--- src/rtl/i3c_pkg.sv ---
// ============================================================================
// | Module   : i3c_pkg                                                       |
// | Purpose  : Shared default sizing constants for the I3C target TTI        |
// |            queues.                                                       |
// | Contents : TtiRxDescDepth - default RX descriptor queue depth            |
// |            TtiRxDataDepth - default RX data queue depth                  |
// |            TtiThldWidth   - width of the ready-threshold CSR field       |
// | Revision : 1.0 - initial release                                         |
// ============================================================================
`default_nettype none

package i3c_pkg;

  localparam int TtiRxDescDepth = 64;
  localparam int TtiRxDataDepth = 64;
  localparam int TtiThldWidth   = 8;

endpackage

`default_nettype wire

--- src/rtl/tti_queue_mem.sv ---
// ============================================================================
// | Module   : tti_queue_mem                                                 |
// | Purpose  : Flop-array storage with wrapping write/read pointers.         |
// | Ports    : clk_i   - clock                                               |
// |            rst_ni  - asynchronous active-low reset                       |
// |            flush   - synchronous pointer clear (queue register reset)    |
// |            push    - store wdata at the write pointer                    |
// |            pop     - advance the read pointer                            |
// |            wdata   - entry to store                                      |
// |            head    - entry at the read pointer                           |
// | Revision : 1.0 - initial release                                         |
// ============================================================================
`default_nettype none

module tti_queue_mem #(
  parameter int Depth     = 64,
  parameter int DataWidth = 32
) (
  input  logic                 clk_i,
  input  logic                 rst_ni,
  input  logic                 flush,
  input  logic                 push,
  input  logic                 pop,
  input  logic [DataWidth-1:0] wdata,
  output logic [DataWidth-1:0] head
);

  localparam int PtrWidth = $clog2(Depth);

  logic [PtrWidth-1:0]  wptr;
  logic [PtrWidth-1:0]  rptr;
  logic [DataWidth-1:0] mem [Depth];

  // Depth is a power of two, so the pointers wrap by natural overflow.
  always_ff @(posedge clk_i or negedge rst_ni) begin
    if (!rst_ni) begin
      wptr <= '0;
      rptr <= '0;
    end else if (flush) begin
      wptr <= '0;
      rptr <= '0;
    end else begin
      if (push) wptr <= wptr + PtrWidth'(1);
      if (pop)  rptr <= rptr + PtrWidth'(1);
    end
  end

  // Storage needs no reset: an entry is only ever read after it was written.
  always_ff @(posedge clk_i) begin
    if (push) mem[wptr] <= wdata;
  end

  assign head = mem[rptr];

endmodule

`default_nettype wire

--- src/rtl/tti_rx_queue.sv ---
// ============================================================================
// | Module   : tti_rx_queue                                                  |
// | Purpose  : Target-side RX FIFO between the I3C bus FSM (producer) and    |
// |            the TTI CSR front-end (consumer). Provides a never-stalling   |
// |            CSR read port, threshold clamp/trigger, flags, a write        |
// |            monitor and a self-clearing queue-reset handshake.            |
// | Ports    : clk_i/rst_ni          - clock, async active-low reset         |
// |            wvalid_i/wready_o     - producer handshake, wdata_i entry     |
// |            write_o               - entry accepted this cycle             |
// |            rreq_i                - single-cycle CSR read strobe          |
// |            rack_o/rdata_o        - read ack and data (next cycle)        |
// |            underflow_o           - read hit an empty queue               |
// |            ready_thld_i/_o       - programmed / clamped threshold        |
// |            ready_thld_trig_o     - occupancy >= clamped threshold        |
// |            reg_rst_i             - CSR queue-reset bit                   |
// |            reg_rst_we_o/_data_o  - clears the CSR queue-reset bit        |
// |            empty_o/full_o        - registered occupancy flags            |
// | Revision : 1.0 - initial release                                         |
// ============================================================================
`default_nettype none

module tti_rx_queue
  import i3c_pkg::*;
#(
  parameter int Depth     = TtiRxDataDepth,
  parameter int DataWidth = 32,
  parameter int ThldWidth = TtiThldWidth
) (
  input  logic                 clk_i,
  input  logic                 rst_ni,
  input  logic                 wvalid_i,
  output logic                 wready_o,
  input  logic [DataWidth-1:0] wdata_i,
  output logic                 write_o,
  input  logic                 rreq_i,
  output logic                 rack_o,
  output logic [DataWidth-1:0] rdata_o,
  output logic                 underflow_o,
  input  logic [ThldWidth-1:0] ready_thld_i,
  output logic [ThldWidth-1:0] ready_thld_o,
  output logic                 ready_thld_trig_o,
  input  logic                 reg_rst_i,
  output logic                 reg_rst_we_o,
  output logic                 reg_rst_data_o,
  output logic                 empty_o,
  output logic                 full_o
);

  localparam int CntWidth = $clog2(Depth + 1);

  logic [CntWidth-1:0]  count;
  logic [CntWidth-1:0]  count_next;
  logic                 push;
  logic                 pop;
  logic [DataWidth-1:0] head;

  // Writes are refused for the whole time the CSR reset bit is set.
  assign wready_o = !full_o && !reg_rst_i;
  assign push     = wvalid_i && wready_o;
  assign write_o  = push;

  // A read during a flush cycle is treated as a read of an empty queue.
  assign pop = rreq_i && (count != '0) && !reg_rst_i;

  assign ready_thld_o = (32'(ready_thld_i) >= 32'(Depth)) ? ThldWidth'(Depth - 1)
                                                          : ready_thld_i;

  assign reg_rst_data_o = 1'b0;

  always_comb begin
    count_next = count;
    if (reg_rst_i) begin
      count_next = '0;
    end else begin
      case ({push, pop})
        2'b10:   count_next = count + CntWidth'(1);
        2'b01:   count_next = count - CntWidth'(1);
        default: count_next = count;
      endcase
    end
  end

  // Flags are computed from count_next so they track the count register.
  always_ff @(posedge clk_i or negedge rst_ni) begin
    if (!rst_ni) begin
      count             <= '0;
      empty_o           <= 1'b1;
      full_o            <= 1'b0;
      ready_thld_trig_o <= 1'b0;
      rack_o            <= 1'b0;
      rdata_o           <= '0;
      underflow_o       <= 1'b0;
      reg_rst_we_o      <= 1'b0;
    end else begin
      count             <= count_next;
      empty_o           <= (count_next == '0);
      full_o            <= (count_next == CntWidth'(Depth));
      ready_thld_trig_o <= (ready_thld_o != '0) &&
                           (32'(count_next) >= 32'(ready_thld_o));
      rack_o            <= rreq_i;
      rdata_o           <= pop ? head : '0;
      underflow_o       <= rreq_i && !pop;
      // One pulse per reset request; the CSR bit clears on that pulse, so a
      // bit still seen high in the following cycle must not re-trigger it.
      reg_rst_we_o      <= reg_rst_i && !reg_rst_we_o;
    end
  end

  tti_queue_mem #(
    .Depth     (Depth),
    .DataWidth (DataWidth)
  ) u_mem (
    .clk_i  (clk_i),
    .rst_ni (rst_ni),
    .flush  (reg_rst_i),
    .push   (push),
    .pop    (pop),
    .wdata  (wdata_i),
    .head   (head)
  );

endmodule

`default_nettype wire
--- config.mk ---
export PLATFORM = asap7
export DESIGN_NAME = tti_rx_queue
export DESIGN_NICKNAME = d
export VERILOG_FILES = /design/src/rtl/i3c_pkg.sv /design/src/rtl/tti_queue_mem.sv /design/src/rtl/tti_rx_queue.sv
export SDC_FILE = /design/constraint.sdc
export NUM_CORES = 2
export LEC_CHECK = 0
export BUFFER_PORTS_ARGS = -buffer_cell BUFx2_ASAP7_75t_R
export CAP_MARGIN = 5
export CORE_ASPECT_RATIO = 1.4
export CORE_MARGIN = 1
export CORE_UTILIZATION = 60
export CORNER = BC
export CTS_BUF_LIST = BUFx16f_ASAP7_75t_R
export CTS_CLUSTER_DIAMETER = 25
export DETAILED_ROUTE_END_ITERATION = 8
export PLACE_DENSITY = 0.79
export SLEW_MARGIN = 20
export SYNTH_ARGS = -nofsm -noshare
export SYNTH_HDL_FRONTEND = slang
export SYNTH_SLANG_ARGS = --single-unit
export TNS_END_PERCENT = 30
--- constraint.sdc ---
# times in ps, capacitances in fF
create_clock -name clk_i -period 800 [get_ports clk_i]
set_input_delay 200 -clock clk_i [delete_from_list [all_inputs] [get_ports clk_i]]
set_output_delay 200 -clock clk_i [all_outputs]
set_load 2 [all_outputs]
==> impl_metrics.csv <==
group,metric,value,unit
timing,final.setup.tns,0,ps
clocking,clk_pin_slew,15,ps
synthesis,synth_area_leader_cell,"DFFHQNx1",
power_and_ir_drop,peakVddDrop,3.572,mV
drt,num_vias,95760,
power_and_ir_drop,p_leak,995.3,nW
layout,n_antenna_cell,0,
clocking,post_cts_resize_count,0,
grt,grtUsageTotal,14.78,%
synthesis,syn_area,0.001422,sq mm
synthesis,ys_ff_latch,2105,
timing,relSlewSlack,1.844,%
synthesis,ys_top_cells_by_area,"DFFHQNx1 42%, AO21x1 16%, NOR2x1 13%",
power_and_ir_drop,power.share.switching,30.98,%
setup_path,crit_type,"in2out",
outcome,outcome,"completed",
layout,regArea,618.8,sq um
layout,multiInputGateArea,695.7,sq um
timing,tightest_slew,314.1,ps
clocking,cts_setup_buffers,0,
synthesis,synthMostInstantiatedCell,"AO21x1",
drt,routed_wl,32840,microns
synthesis,synth_comb_area_leader,"simple AND/OR/NAND/NOR gates",
setup_path,cp.arrival,419,ps
power_and_ir_drop,power,9.482,mW
placed_design,port_buffers,90,
layout,layout.nets,10820,
synthesis,synth-xor-area-share,0.09022,%
clocking,postCtsHoldBufs,0,
power_and_ir_drop,power_density,6614,mW/mm^2
setup_path,crit_chain,"BUFx2, INVx3, NAND2x1, INVx1, BUFx2",
synthesis,synth_cells,11430,
die,die_y,59.60,microns
setup_path,start_kind,"primary input",
die,die_width,43.15,microns
die,initial_core_util,60.17,%
setup_path,crit_top_cell,"BUFx2",
job,drv_cap,0,
drt,routedWlPerCell,2.884,microns
clocking,clockBufferDepth,3,
setup_path,path_max_fanout,25,
die,core_area,0.002363,sq mm
layout,fillers,11740,
grt,grt_pass1_wl,48440,microns
setup_path,cp-end-kind,"primary output",
synthesis,synth_commonest_cells,"2541 x AO21x1, 2056 x NOR2x1, 2048 x DFFHQNx1, 1082 x BUFx2, 618 x INVx1",
synthesis,synth_top_area_share,41.99,%
drt,via_per_inst,8.410,
die,placement_rows,213,
clocking,cts_buffers,95,
placed_design,gp_congestion,0.5913,
drt,drc,0,
grt,grt_max_degree,139,
timing,finalCritPeriodShare,77.41,%
timing,setup_viol,0,
grt,grt_pass1_vias,85330,
setup_path,required,600,ps
power_and_ir_drop,seq_power_share,46.1,%
synthesis,synth_compound_area_share,24.29,%
grt,grt_overflow,0,
synthesis,synth_cell_types,44,
timing,rsz0062_at_grt,"false",
timing,finalMaxSlewViolations,0,
placed_design,hpwlAfterDp,19920,microns
timing,hold_viol,0,
timing,finalClockSkew,14.82,ps
worst_hold_path,hold_depth,1,
synthesis,synth_seq_area_share,43.51,%
synthesis,synth-simple-area-share,24.41,%
synthesis,synth_warnings,1,
power_and_ir_drop,clock_power_share,28.6,%
layout,layout-drive-gt1-share,17.63,%
synthesis,synth_fa_ha_area_share,0.01435,%
clocking,clock_latency,85,ps
synthesis,async_reset_ff_share,2.708,%
layout,syn_to_final_growth,0.8193,%
worst_hold_path,hold_class,"reg2reg",
power_and_ir_drop,pwr-share-comb,25.3,%
drt,first_iter_violations,2317,
die,pin_count,94,
clocking,cts_tree,"done",
setup_path,crit_slowest_cell,"NAND2x1",
synthesis,avgSynthCellArea,0.1245,sq um
clocking,h-tree-depth,3,
timing,timing.final.crit_period,619.3,ps
drt,ant_nets,0,
die,die_area,0.002572,sq mm
setup_path,reg2reg_depth,9,
setup_path,max_stage_delay,57,ps
synthesis,synth-main-ff-cell,"DFFHQNx1",
clocking,cts_root_buffer,"BUFx16f",
power_and_ir_drop,internal_power,6.544,mW
timing,fmax,1.615,GHz
clocking,cts_sinks,2105,
power_and_ir_drop,power.switching,2.937,mW
drt,firstDrtPassIters,6,
cell type report:
cell class / instances / area share [%]
multi-input cells: 7586 / 48.53
clock buffers: 110 / 2.461
clock inverters: 66 / 0.3590
well taps: 533 / 1.084
tie cells: 60 / 0.1830
repair buffers: 307 / 2.327
inverters: 620 / 1.902
flip-flops and latches: 2105 / 43.16
worst max-delay path, delay by kind of cell:
family        cells  cell delay, ps
buf+inv           4             142
simple gates      1              57
metrics by stage:
step	hold slack, ps	instances	util, %	instance area (sq um)	worst slack, ps
2_1_floorplan	42.00	11480	-	1425	302.0
3_3_place_gp	44.17	11190	58.70	1387	159.5
3_5_place_dp	43.94	11190	58.70	1387	143.5
4_1_cts	44.49	11370	60.41	1428	194.5
5_1_grt	45.80	11390	60.67	1434	181.0
6_report	44.49	11390	60.67	1434	180.7
worst paths after layout:
path                               startpoint      endpoint  slack, ps
worst min register to register   reg_rst_we_o  reg_rst_we_o         44
max in group asynchronous              rst_ni       empty_o        569
min in group asynchronous              rst_ni      count[5]        152
worst min-delay path             reg_rst_we_o  reg_rst_we_o         44
worst max-delay path                reg_rst_i       write_o        181
worst max register to register  u_mem.rptr[1]    rdata_o[7]        300
flip-flops by register name, indices dropped and copies added, names as in the netlist:
| register | cells |
|---|---|
| empty_o | 1 |
| u_mem.wptr | 6 |
| u_mem.rptr | 6 |
| rdata_o | 32 |
| count | 7 |
| underflow_o | 1 |
| ready_thld_trig_o | 1 |
| full_o | 1 |
| rack_o | 1 |
| u_mem.mem | 2048 |
| reg_rst_we_o | 1 |
power groups by stage:
stage	Clock (mW)	Sequential, mW	Combinational, mW
after floorplan	0	4.50	2.09
after global routing	2.80	4.38	2.47
after global placement	0	4.52	2.32
final	2.71	4.37	2.40
after CTS	2.70	4.38	2.33
after detailed placement	0	4.52	2.33
cells by family after synthesis:
| kind of cell | count (synthesis) |
|---|---|
| XOR/XNOR | 8 |
| adder cells (fa/ha/maj) | 1 |
| buffers and inverters | 1732 |
| AO/OA/AOI/OAI | 3627 |
| flip-flops | 2105 |
| AND/OR/NAND/NOR | 3950 |
| other | 2 |
placed cells by master (no fill, tap or decap), types with 5 or more instances in the layout:
cell         count
OR3x1          421
INVx2           27
DFFASRHQNx1     57
DFFHQNx1      2048
OR4x1            8
AO21x1        2541
NOR2x1        2030
OR2x2           12
AND2x2         531
NAND2x1        566
BUFx3          139
OA211x2        563
BUFx2           90
AND3x1         315
INVx3           17
OA21x2         275
INVx1          630
INVx5            6
OAI21x1        233
XNOR2x2          7
TIEHIx1         57
AND3x2           5
AND4x1          11
BUFx6f          59
AOI21x1          6
BUFx16f        128
NOR2x2          41
routing by layer:
metal	track usage [%]	vias up	wire (microns)
M7	0.01280	-	0
M6	0	0	10
M5	2.735	9	893
M4	2.855	429	3931
M3	33.19	6275	17180
M2	32.60	52790	10820
M1	-	36260	-
No activity file was read; power rests on OpenSTA's default activity.
